**src/rtl/mem_arbiter_pkg.sv**
```systemverilog
// Shared types for the two-port memory arbiter.
// State enum, mem mode encoding, requester id.
package mem_arb_pkg;

  typedef enum logic [1:0] {
    IDLE,
    ACCESS,
    RESP
  } state_t;

  localparam logic MODE_WRITE = 1'b0;
  localparam logic MODE_READ  = 1'b1;

  typedef logic req_id_t;

  localparam req_id_t REQ0 = 1'b0;
  localparam req_id_t REQ1 = 1'b1;

endpackage

```
**src/rtl/mem_arbiter_if.sv**
```systemverilog
// Requester and mem-side bundle for mem_arbiter.
// slave: arbiter side; master: requesters plus mem.
interface mem_arb_if #(
  parameter int ADDR_W = 64,
  parameter int DATA_W = 64
);
  logic              r0_valid;
  logic              r0_ready;
  logic              r0_mode;
  logic [ADDR_W-1:0] r0_addr;
  logic [DATA_W-1:0] r0_wdata;
  logic              r0_rvalid;
  logic [DATA_W-1:0] r0_rdata;

  logic              r1_valid;
  logic              r1_ready;
  logic              r1_mode;
  logic [ADDR_W-1:0] r1_addr;
  logic [DATA_W-1:0] r1_wdata;
  logic              r1_rvalid;
  logic [DATA_W-1:0] r1_rdata;

  logic              mem_mode;
  logic [ADDR_W-1:0] mem_addr;
  logic [DATA_W-1:0] mem_wdata;
  logic [DATA_W-1:0] mem_rdata;

  modport slave (
    input  r0_valid, r0_mode, r0_addr, r0_wdata,
    input  r1_valid, r1_mode, r1_addr, r1_wdata,
    input  mem_rdata,
    output r0_ready, r0_rvalid, r0_rdata,
    output r1_ready, r1_rvalid, r1_rdata,
    output mem_mode, mem_addr, mem_wdata
  );

  modport master (
    output r0_valid, r0_mode, r0_addr, r0_wdata,
    output r1_valid, r1_mode, r1_addr, r1_wdata,
    output mem_rdata,
    input  r0_ready, r0_rvalid, r0_rdata,
    input  r1_ready, r1_rvalid, r1_rdata,
    input  mem_mode, mem_addr, mem_wdata
  );

endinterface

```
**src/rtl/mem_arbiter_rr_arb2.sv**
```systemverilog
// Two-way round-robin picker (combinational).
// valid[1:0], last_gnt in; one-hot gnt and winner id out.
module rr_arb2
  import mem_arb_pkg::*;
(
  input  logic [1:0] valid,
  input  req_id_t    last_gnt,
  output logic [1:0] gnt,
  output req_id_t    id
);

  always_comb begin
    gnt = '0;
    id  = REQ0;
    unique case (1'b1)
      (valid[0] & valid[1]):
        id = (last_gnt == REQ1) ? REQ0 : REQ1;
      (valid[0] & ~valid[1]):
        id = REQ0;
      (~valid[0] & valid[1]):
        id = REQ1;
      default: ;
    endcase
    gnt[id] = |valid;
  end

endmodule

```
**src/rtl/mem_arbiter.sv**
```systemverilog
// Round-robin arbiter/sequencer in front of single-port mem.
// Ports: clk, rst_n, bus (mem_arb_if.slave).
module mem_arbiter
  import mem_arb_pkg::*;
#(
  parameter int ADDR_W  = 64,
  parameter int DATA_W  = 64,
  parameter int MEM_LAT = 1
) (
  input  logic     clk,
  input  logic     rst_n,
  mem_arb_if.slave bus
);

  localparam int LAT_W = $clog2(MEM_LAT + 1);

  state_t            state;
  req_id_t           last_gnt;
  req_id_t           gnt_id;
  req_id_t           win_id;
  logic [1:0]        gnt;
  logic [LAT_W-1:0]  lat_cnt;
  logic              mode_q;
  logic [ADDR_W-1:0] addr_q;
  logic [DATA_W-1:0] wdata_q;
  logic [DATA_W-1:0] resp_q;
  logic [1:0]        rvalid_q;
  logic              idle;
  logic              hs;
  logic              sel_mode;
  logic [ADDR_W-1:0] sel_addr;
  logic [DATA_W-1:0] sel_wdata;

  rr_arb2 u_rr (
    .valid    ({bus.r1_valid, bus.r0_valid}),
    .last_gnt (last_gnt),
    .gnt      (gnt),
    .id       (win_id)
  );

  // rst_n gates ready so nothing is granted while reset is held.
  assign idle = rst_n & (state == IDLE);

  assign bus.r0_ready = idle & gnt[0];
  assign bus.r1_ready = idle & gnt[1];

  assign hs = (bus.r0_valid & bus.r0_ready)
            | (bus.r1_valid & bus.r1_ready);

  assign sel_mode  = win_id ? bus.r1_mode  : bus.r0_mode;
  assign sel_addr  = win_id ? bus.r1_addr  : bus.r0_addr;
  assign sel_wdata = win_id ? bus.r1_wdata : bus.r0_wdata;

  // The latched fields are the mem drive; they rest at
  // read/0/0 whenever the FSM is outside ACCESS.
  assign bus.mem_mode  = mode_q;
  assign bus.mem_addr  = addr_q;
  assign bus.mem_wdata = wdata_q;

  assign bus.r0_rvalid = rvalid_q[0];
  assign bus.r1_rvalid = rvalid_q[1];
  assign bus.r0_rdata  = resp_q;
  assign bus.r1_rdata  = resp_q;

  always_ff @(posedge clk or negedge rst_n) begin
    if (!rst_n) begin
      state    <= IDLE;
      last_gnt <= REQ1;
      gnt_id   <= REQ0;
      lat_cnt  <= '0;
      mode_q   <= MODE_READ;
      addr_q   <= '0;
      wdata_q  <= '0;
      resp_q   <= '0;
      rvalid_q <= '0;
    end else begin
      unique case (state)
        IDLE: begin
          if (hs) begin
            mode_q   <= sel_mode;
            addr_q   <= sel_addr;
            wdata_q  <= sel_wdata;
            gnt_id   <= win_id;
            last_gnt <= win_id;
            lat_cnt  <= LAT_W'(MEM_LAT);
            state    <= ACCESS;
          end
        end
        ACCESS: begin
          lat_cnt <= lat_cnt - LAT_W'(1);
          if (lat_cnt == LAT_W'(1)) begin
            resp_q <= (mode_q == MODE_READ) ?
                      bus.mem_rdata : '0;
            rvalid_q[gnt_id] <= 1'b1;
            mode_q  <= MODE_READ;
            addr_q  <= '0;
            wdata_q <= '0;
            state   <= RESP;
          end
        end
        RESP: begin
          rvalid_q <= '0;
          state    <= IDLE;
        end
        default: state <= IDLE;
      endcase
    end
  end

endmodule

```
**src/flat_wrapper.sv**
```systemverilog
// flat-port wrapper written by rule: the top's interface ports become plain ports
module mem_arbiter_flat import mem_arb_pkg::*;
#(
  parameter int ADDR_W  = 64,
  parameter int DATA_W  = 64,
  parameter int MEM_LAT = 1
)
  (clk, rst_n, bus_r0_valid, bus_r0_mode, bus_r0_addr, bus_r0_wdata, bus_r1_valid, bus_r1_mode, bus_r1_addr, bus_r1_wdata, bus_mem_rdata, bus_r0_ready, bus_r0_rvalid, bus_r0_rdata, bus_r1_ready, bus_r1_rvalid, bus_r1_rdata, bus_mem_mode, bus_mem_addr, bus_mem_wdata);
  mem_arb_if #(.ADDR_W(ADDR_W), .DATA_W(DATA_W)) bus_i ();
  input  logic clk;
  input  logic rst_n;
  input wire logic [$bits(bus_i.r0_valid)-1:0] bus_r0_valid;
  input wire logic [$bits(bus_i.r0_mode)-1:0] bus_r0_mode;
  input wire logic [$bits(bus_i.r0_addr)-1:0] bus_r0_addr;
  input wire logic [$bits(bus_i.r0_wdata)-1:0] bus_r0_wdata;
  input wire logic [$bits(bus_i.r1_valid)-1:0] bus_r1_valid;
  input wire logic [$bits(bus_i.r1_mode)-1:0] bus_r1_mode;
  input wire logic [$bits(bus_i.r1_addr)-1:0] bus_r1_addr;
  input wire logic [$bits(bus_i.r1_wdata)-1:0] bus_r1_wdata;
  input wire logic [$bits(bus_i.mem_rdata)-1:0] bus_mem_rdata;
  output wire logic [$bits(bus_i.r0_ready)-1:0] bus_r0_ready;
  output wire logic [$bits(bus_i.r0_rvalid)-1:0] bus_r0_rvalid;
  output wire logic [$bits(bus_i.r0_rdata)-1:0] bus_r0_rdata;
  output wire logic [$bits(bus_i.r1_ready)-1:0] bus_r1_ready;
  output wire logic [$bits(bus_i.r1_rvalid)-1:0] bus_r1_rvalid;
  output wire logic [$bits(bus_i.r1_rdata)-1:0] bus_r1_rdata;
  output wire logic [$bits(bus_i.mem_mode)-1:0] bus_mem_mode;
  output wire logic [$bits(bus_i.mem_addr)-1:0] bus_mem_addr;
  output wire logic [$bits(bus_i.mem_wdata)-1:0] bus_mem_wdata;
  assign bus_i.r0_valid = bus_r0_valid;
  assign bus_i.r0_mode = bus_r0_mode;
  assign bus_i.r0_addr = bus_r0_addr;
  assign bus_i.r0_wdata = bus_r0_wdata;
  assign bus_i.r1_valid = bus_r1_valid;
  assign bus_i.r1_mode = bus_r1_mode;
  assign bus_i.r1_addr = bus_r1_addr;
  assign bus_i.r1_wdata = bus_r1_wdata;
  assign bus_i.mem_rdata = bus_mem_rdata;
  assign bus_r0_ready = bus_i.r0_ready;
  assign bus_r0_rvalid = bus_i.r0_rvalid;
  assign bus_r0_rdata = bus_i.r0_rdata;
  assign bus_r1_ready = bus_i.r1_ready;
  assign bus_r1_rvalid = bus_i.r1_rvalid;
  assign bus_r1_rdata = bus_i.r1_rdata;
  assign bus_mem_mode = bus_i.mem_mode;
  assign bus_mem_addr = bus_i.mem_addr;
  assign bus_mem_wdata = bus_i.mem_wdata;
  mem_arbiter #(.ADDR_W(ADDR_W), .DATA_W(DATA_W), .MEM_LAT(MEM_LAT)) u_core (.clk(clk), .rst_n(rst_n), .bus(bus_i));
endmodule
```
**config.mk**
```make
export PLATFORM = asap7
export DESIGN_NAME = mem_arbiter_flat
export DESIGN_NICKNAME = d
export VERILOG_FILES = /design/src/rtl/mem_arbiter_pkg.sv /design/src/rtl/mem_arbiter_if.sv /design/src/rtl/mem_arbiter_rr_arb2.sv /design/src/rtl/mem_arbiter.sv /design/src/flat_wrapper.sv
export SDC_FILE = /design/constraint.sdc
export NUM_CORES = 1
export LEC_CHECK = 0
export BUFFER_PORTS_ARGS = -buffer_cell BUFx2_ASAP7_75t_R
export CAP_MARGIN = 30
export CORE_MARGIN = 1
export CORE_UTILIZATION = 45
export CORNER = BC
export CTS_BUF_LIST = BUFx4_ASAP7_75t_R BUFx8_ASAP7_75t_R
export DETAILED_ROUTE_END_ITERATION = 8
export PLACE_DENSITY_LB_ADDON = 0.1
export SLEW_MARGIN = 10
export SYNTH_ARGS = -nofsm -noshare
export SYNTH_HDL_FRONTEND = slang
export SYNTH_SLANG_ARGS = --single-unit
```
**constraint.sdc**
```tcl
# times in ps, capacitances in fF
create_clock -name clk -period 160 [get_ports clk]
set_input_delay 16 -clock clk [delete_from_list [all_inputs] [get_ports clk]]
set_output_delay 16 -clock clk [all_outputs]
set_load 3 [all_outputs]
```
==> impl_metrics.json, run 1 <==
{
  "synth_top_area_share_pct": 48.21,
  "synthCells": 1111,
  "layout.nets": 2783,
  "portBuffers": 586,
  "start_util_pct": 45.98,
  "min_period_over_period_pct": 125.0,
  "hold_violations": 0,
  "synthDistinctLibCells": 21,
  "pwr-share-clk_pct": 9.9,
  "clk_latency_ps": 61,
  "cts_tree": "done",
  "cts_max_path_buffers": 2,
  "hold_start": "bus_r0_addr[1]",
  "drtAntennaViolNets": 0,
  "min_path_type": "in -> reg",
  "setup.worst_path.start_class": "register",
  "maxSlewHeadroom_pct": 14.29,
  "detail_route.wl_per_cell_um": 2.311,
  "gp_congestion": 0.6014,
  "pin_count": 587,
  "rsz0062_at_grt": "true",
  "grt_pass1_vias": 15540,
  "synth_area_sq_um": 157.3,
  "dp_hpwl_mm": 3.755,
  "fp.coreArea_sq_um": 342.0,
  "vias": 17710,
  "layout-drive-gt1-share_pct": 65.09,
  "max_cap_violations": 0,
  "hold_ws_ps": 2.558,
  "fin_crit_ps": 200.0,
  "async_reset_ff_share_pct": 100.0,
  "first_pass_iters": 4,
  "status": "finished, violations left",
  "synth_top_area_cell": "DFFASRHQNx1",
  "cts_max_level": 4,
  "r2r_setup_slack_ps": -29,
  "drv_slew": 0,
  "vdd.ir_drop.worst_mv": 13.13,
  "drc": 0,
  "min_path_cells": 5,
  "cellInternalPower_w": 0.007614,
  "clock_skew_ps": 3.764,
  "synth_seq_cells": 200,
  "power_frac_comb_pct": 63.6,
  "grt_max_degree": 120,
  "dpl_cell_area_sq_um": 206.9,
  "p_per_area_mw_per_mm2": 47810,
  "cp.required_ps": 144,
  "die_w_um": 20.69,
  "synth_top_flop_cell": "DFFASRHQNx1",
  "area_delta_synth_final_pct": 68.61,
  "grt_overflow": 0,
  "viasPerCell": 6.797,
  "reg2reg_depth": 7,
  "fin_area_sq_um": 265.2,
  "worst_pin_slew_ps": 274.3,
  "diodes": 0,
  "reg2reg_to": "u_core.bus.mem_wdata[18]",
  "power_frac_seq_pct": 26.5,
  "arrival_ps": 184,
  "swShare_pct": 39.95,
  "routed_wl_mm": 6.019,
  "synth.avg_cell_area_sq_um": 0.1416,
  "clock_tree.root_cell": "BUFx4",
  "cts_made_buffers": 17,
  "fmaxAchievable_mhz": 5001,
  "switchingPower_w": 0.005065,
  "holdPathEnd": "u_core.bus.mem_addr[1]",
  "ys_seq_area_share_pct": 48.21,
  "dieArea_sq_um": 428.2,
  "grt_usage_pct": 15.23,
  "rows": 68,
  "seq_area_sq_um": 75.82,
  "cts.clk_slew.worst_paths_ps": 17,
  "fin_ws_ps": -39.95,
  "n_fill_cell": 1526,
  "setup.worst_path.end_class": "primary output",
  "drtIter0Drc": 373,
  "setup_viol": 195,
  "synth_area_leaders": "DFFASRHQNx1 48%, AO21x1 11%, OA211x2 9.7%, AO22x2 9.4%, BUFx2 5.6%",
  "crit_type": "reg -> out",
  "failed_checks": "setup timing",
  "cp_max_fo": 3,
  "die_y_um": 20.69,
  "worstReg2RegStart": "u_core.state[0]",
  "multi_input_area_sq_um": 58.83,
  "p_leak_nw": 136.2,
  "ys_warn_count": 1,
  "clkSinkCount": 200,
  "final_util_pct": 77.53,
  "grt_pass1_wl_mm": 8.293
}
-- cell usage after synthesis, drive strengths merged (2+ instances only) --
cell and n:
OAI21 3, AO22 129, INV 202, AND3 65, NAND2 2, OA211 131, AO21 199, DFFASRHQN 200
AND2 2, BUF 171, AOI21 2
-- stage by stage --
stage	TNS (ps)	total power, W	std cells	setup WS, ps
finish	-4163	0.01268	2605	-39.95
global route	-4957	0.01299	2605	-48.08
CTS	-4113	0.01240	2425	-41.94
detailed placement	-665.9	0.009828	1932	-8.694
global placement	-387.5	0.009788	1932	-6.101
floorplan	-1493	0.008070	1310	-13.14
-- sequential cells by signal, summed over array words and instances, names as in the netlist --
signal	cells
u_core.rvalid_q	2
u_core.bus.mem_addr	64
u_core.bus.mem_mode	1
u_core.state	2
u_core.bus.mem_wdata	64
u_core.bus.r0_rdata	64
u_core.last_gnt	1
u_core.lat_cnt	1
u_core.gnt_id	1
-- cells by family (layout without fill, tap and decap cells) --
kind of cell	count (synthesis)	count (layout)	share of synthesized area, %
other cells	1	200	0.02781
buf+inv	373	1532	14.72
flops	200	200	48.21
compound gates	466	466	33.06
simple gates	71	71	3.986
-- routing by layer --
metal  GRT usage (%)  routed length (um)
M3             29.45                2872
M6                 0                   0
M4             7.854                1001
M2             31.89                1765
M5             6.118                 380
M7                 0                   0
-- placed cells by master (no fill, tap or decap), types with 4 or more instances in the layout --
cell type and instances:
BUFx2 1165, DFFASRHQNx1 200, TIEHIx1 200, AO21x1 199, INVx1 191, OA211x2 131
AO22x2 128, BUFx6f 77, AND3x1 65, BUFx3 33, BUFx12f 18, BUFx8 16
INVx2 12, INVx4 5, BUFx4 5, BUFx4f 4
-- layout make-up --
class / instances / area share (%)
tap: 136 / 1.495
clock inverter: 11 / 0.4289
sequential: 200 / 28.59
clock buffer: 20 / 1.210
timing repair buffer: 1298 / 39.34
timing repair inverter: 1 / 0.04399
multi-input combinational: 537 / 22.18
inverter: 202 / 3.403
tie: 200 / 3.299
-- worst max-delay path, cell delays in order (launching register included) --
cell	delay, ps
DFFASRHQNx1	51
BUFx3	20
BUFx6f	12
OA211x2	24
BUFx6f	15
-- power groups by stage --
stage	registers, W	clock network (W)	logic, W
2_1_floorplan	0.00338	0	0.00469
3_3_place_gp	0.00339	0	0.00640
3_5_place_dp	0.00340	0	0.00643
4_1_cts	0.00335	0.00125	0.00780
5_1_grt	0.00340	0.00130	0.00829
6_report	0.00337	0.00125	0.00806
-- worst max-delay path by stage --
| stage | from | to | slack (ps) | cells after the start |
|---|---|---|---|---|
| global route | u_core.last_gnt | bus_r1_ready | -48 | 4 |
| floorplan | u_core.state[0] | u_core.bus.mem_addr[17] | -13 | 5 |
| CTS | u_core.last_gnt | bus_r1_ready | -42 | 4 |
| global placement | u_core.state[0] | u_core.bus.r0_rdata[47] | -6 | 7 |
| detailed placement | u_core.state[0] | u_core.bus.r0_rdata[47] | -9 | 7 |
| finish | u_core.last_gnt | bus_r1_ready | -40 | 4 |
-- repair_timing --
item | CTS | global route
gates cloned | 30 | 5
endpoints found under the setup margin | 196 | 212
setup buffers | 27 | 7
endpoints found under the hold margin | 304 | 138
pin swaps | 102 | 21
hold buffers | 405 | 178
gates resized for setup | 148 | 37
No activity file was read; power rests on OpenSTA's default activity.
==> run 2, diff against run 1 <==
MAX_ROUTING_LAYER = M5   (was not set)
==> impl_metrics.json, run 2 (synthesis results as in run 1) <==
{
  "fp.coreArea_sq_um": 342.0,
  "first_pass_iters": 4,
  "grt_use_m2_pct": 33.12,
  "reg2reg_depth": 8,
  "grt_pass1_wl_mm": 8.267,
  "grt_pass1_vias": 15220,
  "dp_hpwl_mm": 3.756,
  "rows": 68,
  "grt.m3_usage_pct": 29.91,
  "drtAntennaViolNets": 0,
  "cts.clk_slew.worst_paths_ps": 21,
  "min_period_over_period_pct": 125.9,
  "pin_count": 587,
  "dpl_cell_area_sq_um": 207.4,
  "gp_congestion": 0.6669,
  "vias": 17120,
  "layout-drive-gt1-share_pct": 63.84,
  "vdd.ir_drop.worst_mv": 16.35,
  "max_cap_violations": 0,
  "final_cell_mix": "1100 x BUFx2, 200 x DFFASRHQNx1, 200 x TIEHIx1",
  "portBuffers": 586,
  "diodes": 0,
  "grt.m4_usage_pct": 6.307,
  "clock_skew_ps": 4.920,
  "status": "finished, violations left",
  "routed_wl_mm": 5.833,
  "p_per_area_mw_per_mm2": 47830,
  "setup.worst_path.end_class": "primary output",
  "min_path_type": "in -> reg",
  "setup_viol": 198,
  "fin_tns_setup_ps": -4655,
  "setup.worst_path.start_class": "register",
  "fmaxAchievable_mhz": 4963,
  "dieArea_sq_um": 428.2,
  "crit_type": "reg -> out",
  "r2r_setup_slack_ps": -34,
  "gr-max-usage-layer": "M2",
  "cp.required_ps": 144,
  "p_leak_nw": 131.2,
  "clock_tree.root_cell": "BUFx4",
  "cp-startpoint": "u_core.state[0]",
  "detail_route.wl_per_cell_um": 2.295,
  "grt_max_degree": 123,
  "area_delta_synth_final_pct": 64.77,
  "worst_pin_slew_ps": 235.2,
  "cts_made_buffers": 17,
  "maxSlewHeadroom_pct": 26.49,
  "cp_max_fo": 2,
  "pre_cts_slack_ps": -13.29,
  "viasPerCell": 6.736,
  "start_util_pct": 45.98,
  "grt_overflow": 0,
  "hold_violations": 0,
  "hold_ws_ps": 1.604,
  "grt_usage_pct": 19.79,
  "fin_area_sq_um": 259.1,
  "drtIter0Drc": 373,
  "final_common_cell": "BUFx2",
  "failed_checks": "setup timing",
  "cts_tree": "done",
  "arrival_ps": 185,
  "rsz0062_at_grt": "true",
  "clkSinkCount": 200,
  "die_y_um": 20.69,
  "worstReg2RegStart": "u_core.state[0]",
  "drc": 0,
  "cts_max_level": 4,
  "clk_latency_ps": 60,
  "cts_max_path_buffers": 2,
  "drv_slew": 0,
  "layout.nets": 2722,
  "cp-endpoint": "bus_r0_ready",
  "fin_ws_ps": -41.48,
  "reg2reg_to": "u_core.bus.mem_mode",
  "die_w_um": 20.69,
  "fin_crit_ps": 201.5
}
-- run 2: cell count changes in the layout (fill, tap and decap cells not counted), sizes merged --
| cell | previous run | this run |
|---|---|---|
| BUF | 1318 | 1256 |
| INV | 213 | 211 |
| CKINVDC | 1 | 2 |
-- run 2: metal layers --
| metal | vias up | wire (um) |
|---|---|---|
| M2 | 8766 | 1761 |
| M5 | 0 | 337 |
| M7 | - | 0 |
| M3 | 1857 | 2807 |
| M4 | 370 | 927 |
| M1 | 6130 | - |
| M6 | 0 | 0 |
-- run 2: worst min-delay path by stage --
stage / startpoint / end / slack (ps) / cells after the start
4_1_cts: bus_mem_rdata[44] / u_core.bus.r0_rdata[44] / -2 / 5
3_3_place_gp: bus_mem_rdata[21] / u_core.bus.r0_rdata[21] / 39 / 3
2_1_floorplan: rst_n / u_core.bus.mem_mode / -10 / 0
5_1_grt: bus_r0_addr[19] / u_core.bus.mem_addr[19] / -0.01 / 5
3_5_place_dp: bus_mem_rdata[7] / u_core.bus.r0_rdata[7] / 40 / 3
6_report: bus_r0_addr[47] / u_core.bus.mem_addr[47] / 2 / 5
-- run 2: layout make-up --
| class | count | area [sq um] |
|---|---|---|
| flip-flops and latches | 200 | 75.82 |
| multi-input cells | 537 | 58.77 |
| repair buffers | 1237 | 98.40 |
| tie cells | 200 | 8.748 |
| well taps | 136 | 3.966 |
| fillers | 1530 | 82.90 |
| clock buffers | 19 | 3.106 |
| clock inverters | 10 | 1.298 |
| inverters | 202 | 8.923 |
| repair inverters | 1 | 0.1166 |
-- run 2: power by group --
part           switching, W  internal (W)
registers          0.000288       0.00307
clock network      0.000679      0.000538
logic               0.00401       0.00381
total               0.00498       0.00741
-- run 2: timing repair --
item                       in CTS  in global routing
pin swaps                      80                 31
resized for setup             134                 27
setup buffers                  32                  6
cloned                         26                  3
setup endpoints to repair     196                201
hold buffers                  406                111
hold endpoints to repair      272                 94
-- run 2: critical path, stage by stage, from the launching register on --
cell and delay, ps:
DFFASRHQNx1 44, AND3x1 22, OA21x2 20, BUFx6f 13, AND2x4 14, BUFx6f 12
-- run 2: metrics by stage --
stage / utilization, % / std cells / total power [W]
2_1_floorplan: - / 1310 / 0.008070
3_3_place_gp: 60.65 / 1939 / 0.009813
3_5_place_dp: 60.65 / 1939 / 0.009847
4_1_cts: 73.35 / 2431 / 0.01224
5_1_grt: 75.76 / 2542 / 0.01272
6_report: 75.76 / 2542 / 0.01240
==> run 3, diff against run 2 <==
ABC_CLOCK_PERIOD_IN_PS = 196   (was not set)
CORE_UTILIZATION = 50   (was 45)
clock period = 196 ps   (was 160 ps; I/O delays follow)
==> impl_metrics.json, run 3 (synthesis results as in run 1) <==
{
  "status": "finished, violations left",
  "failed_checks": "setup timing",
  "grt_pass1_vias": 14810,
  "crit_path_cell_trace": "INVx1 -> BUFx10 -> BUFx3",
  "setup.worst_path.start_class": "register",
  "cp.buffers_inverters": 3,
  "power_frac_seq_pct": 29.5,
  "reg2reg_depth": 8,
  "max_cap_violations": 0,
  "setup.worst_path.end_class": "primary output",
  "final_common_cell": "BUFx2",
  "grt_overflow": 0,
  "arrival_ps": 181,
  "drv_slew": 0,
  "clock_skew_ps": 4.598,
  "cts.clk_slew.worst_paths_ps": 17,
  "dp_hpwl_mm": 3.637,
  "clk_latency_ps": 61,
  "swShare_pct": 41.67,
  "start_util_pct": 50.75,
  "cp_max_fo": 65,
  "layout.nets": 2532,
  "layout-drive-gt1-share_pct": 59.44,
  "power_frac_comb_pct": 59.0,
  "cts_tree": "done",
  "crit_type": "reg -> out",
  "clock_tree.root_cell": "BUFx4",
  "dpl_cell_area_sq_um": 203.0,
  "rsz0062_at_grt": "true",
  "drtIter0Drc": 616,
  "fin_tns_setup_ps": -9.761,
  "maxSlewHeadroom_pct": 33.66,
  "detail_route.wl_per_cell_um": 2.329,
  "p_leak_nw": 113.4,
  "switchingPower_w": 0.003865,
  "pwr-share-clk_pct": 11.5,
  "cp-endpoint": "bus_mem_mode",
  "vias": 16400,
  "cellInternalPower_w": 0.005410,
  "dieArea_sq_um": 389.5,
  "fin_area_sq_um": 239.8,
  "drc": 0,
  "final_cell_mix": "989 x BUFx2, 200 x INVx1, 200 x DFFASRHQNx1, 200 x TIEHIx1, 199 x AO21x1",
  "reg2reg_to": "u_core.bus.r0_rdata[37]",
  "seq_area_sq_um": 75.82,
  "fin_ws_ps": -4.256,
  "slowest_delay_ps": 44,
  "n_fill_cell": 1410,
  "p_per_area_mw_per_mm2": 38680,
  "cp-startpoint": "u_core.bus.mem_mode",
  "fin_crit_ps": 200.3,
  "rows": 65,
  "grt_max_degree": 97,
  "portBuffers": 586,
  "vdd.ir_drop.worst_mv": 10.69,
  "cp.depth": 3,
  "min_path_type": "in -> async",
  "worst_pin_slew_ps": 212.3,
  "cp_top_family": "buffers and inverters",
  "worstReg2RegStart": "u_core.state[0]",
  "area_delta_synth_final_pct": 52.46,
  "cts_max_level": 4,
  "fp.coreArea_sq_um": 309.9,
  "setup_viol": 6,
  "cts_max_path_buffers": 2,
  "viasPerCell": 6.980,
  "routed_wl_mm": 5.470,
  "cts_made_buffers": 17,
  "grt_usage_pct": 21.15,
  "min_period_over_period_pct": 102.2,
  "clkSinkCount": 200,
  "multi_input_area_sq_um": 58.50,
  "cp.required_ps": 176,
  "r2r_setup_slack_ps": -0.6,
  "fmaxAchievable_mhz": 4994,
  "gp_congestion": 0.6754,
  "drtAntennaViolNets": 0,
  "pin_count": 587,
  "placedCellCount": 1895,
  "die_w_um": 19.74,
  "instances_no_fill": 2349,
  "grt_pass1_wl_mm": 7.972,
  "cpMaxStageDelayCell": "DFFASRHQNx1",
  "first_pass_iters": 4,
  "diodes": 0,
  "hold_violations": 0,
  "die_y_um": 19.74
}
==> run 3: cell count changes in the layout (fill, tap and decap cells not counted), sizes merged <==
cell and change:
INV +1, BUF -189, OAI21 +1
==> run 3: routing by layer <==
| metal | global-route usage, % | vias up | wire [um] |
|---|---|---|---|
| M6 | - | 0 | 0 |
| M1 | - | 5755 | - |
| M2 | 34.80 | 8572 | 1625 |
| M4 | 6.913 | 381 | 867 |
| M3 | 31.99 | 1688 | 2583 |
| M7 | - | - | 0 |
| M5 | 6.347 | 0 | 394 |
==> run 3: worst min path at each step <==
| stage | slack [ps] | to | cells past startpoint |
|---|---|---|---|
| CTS | -11 | u_core.lat_cnt | 4 |
| floorplan | -6 | u_core.bus.mem_mode | 0 |
| global placement | 43 | u_core.bus.r0_rdata[47] | 3 |
| finish | 1 | u_core.bus.mem_wdata[37] | 4 |
| global route | -0.02 | u_core.bus.r0_rdata[10] | 5 |
| detailed placement | 43 | u_core.bus.r0_rdata[24] | 3 |
==> run 3: tightest hold or removal path: cells and delay by family <==
kind	cells	cell delay, ps
buffers and inverters	4	66
==> run 3: final cells by class <==
cell class | instances | share of cell area [%]
repair buffers | 1047 | 33.04
clock inverters | 12 | 0.6202
flip-flops and latches | 200 | 31.62
clock buffers | 20 | 1.399
well taps | 130 | 1.581
multi-input cells | 538 | 24.39
tie cells | 200 | 3.648
inverters | 202 | 3.703
==> run 3: power by group through the flow <==
stage	Clock [W]	Combinational (W)	Sequential (W)
floorplan	0	0.00381	0.00276
global placement	0	0.00506	0.00276
detailed placement	0	0.00508	0.00277
CTS	0.00107	0.00536	0.00273
global route	0.00111	0.00564	0.00276
finish	0.00107	0.00547	0.00274
==> run 3: metrics by stage <==
stage | util [%] | total power (W) | setup WS [ps] | hold slack [ps]
after floorplan | - | 0.006571 | 20.83 | -6.192
after global placement | 65.49 | 0.007818 | 17.44 | 42.88
after detailed placement | 65.49 | 0.007850 | 17.53 | 43.20
after CTS | 76.68 | 0.009163 | -12.54 | -10.95
after global routing | 77.37 | 0.009509 | -10.27 | -0.01732
final | 77.37 | 0.009276 | -4.256 | 1.175
==> run 3: repair_timing <==
action / in CTS / in global routing
cloned: 2 / 2
setup buffers: 10 / 5
pin swaps: 2 / 9
endpoints found under the setup margin: 3 / 59
resized for setup: 11 / 12
hold buffers: 389 / 17
hold endpoints to repair: 213 / 17
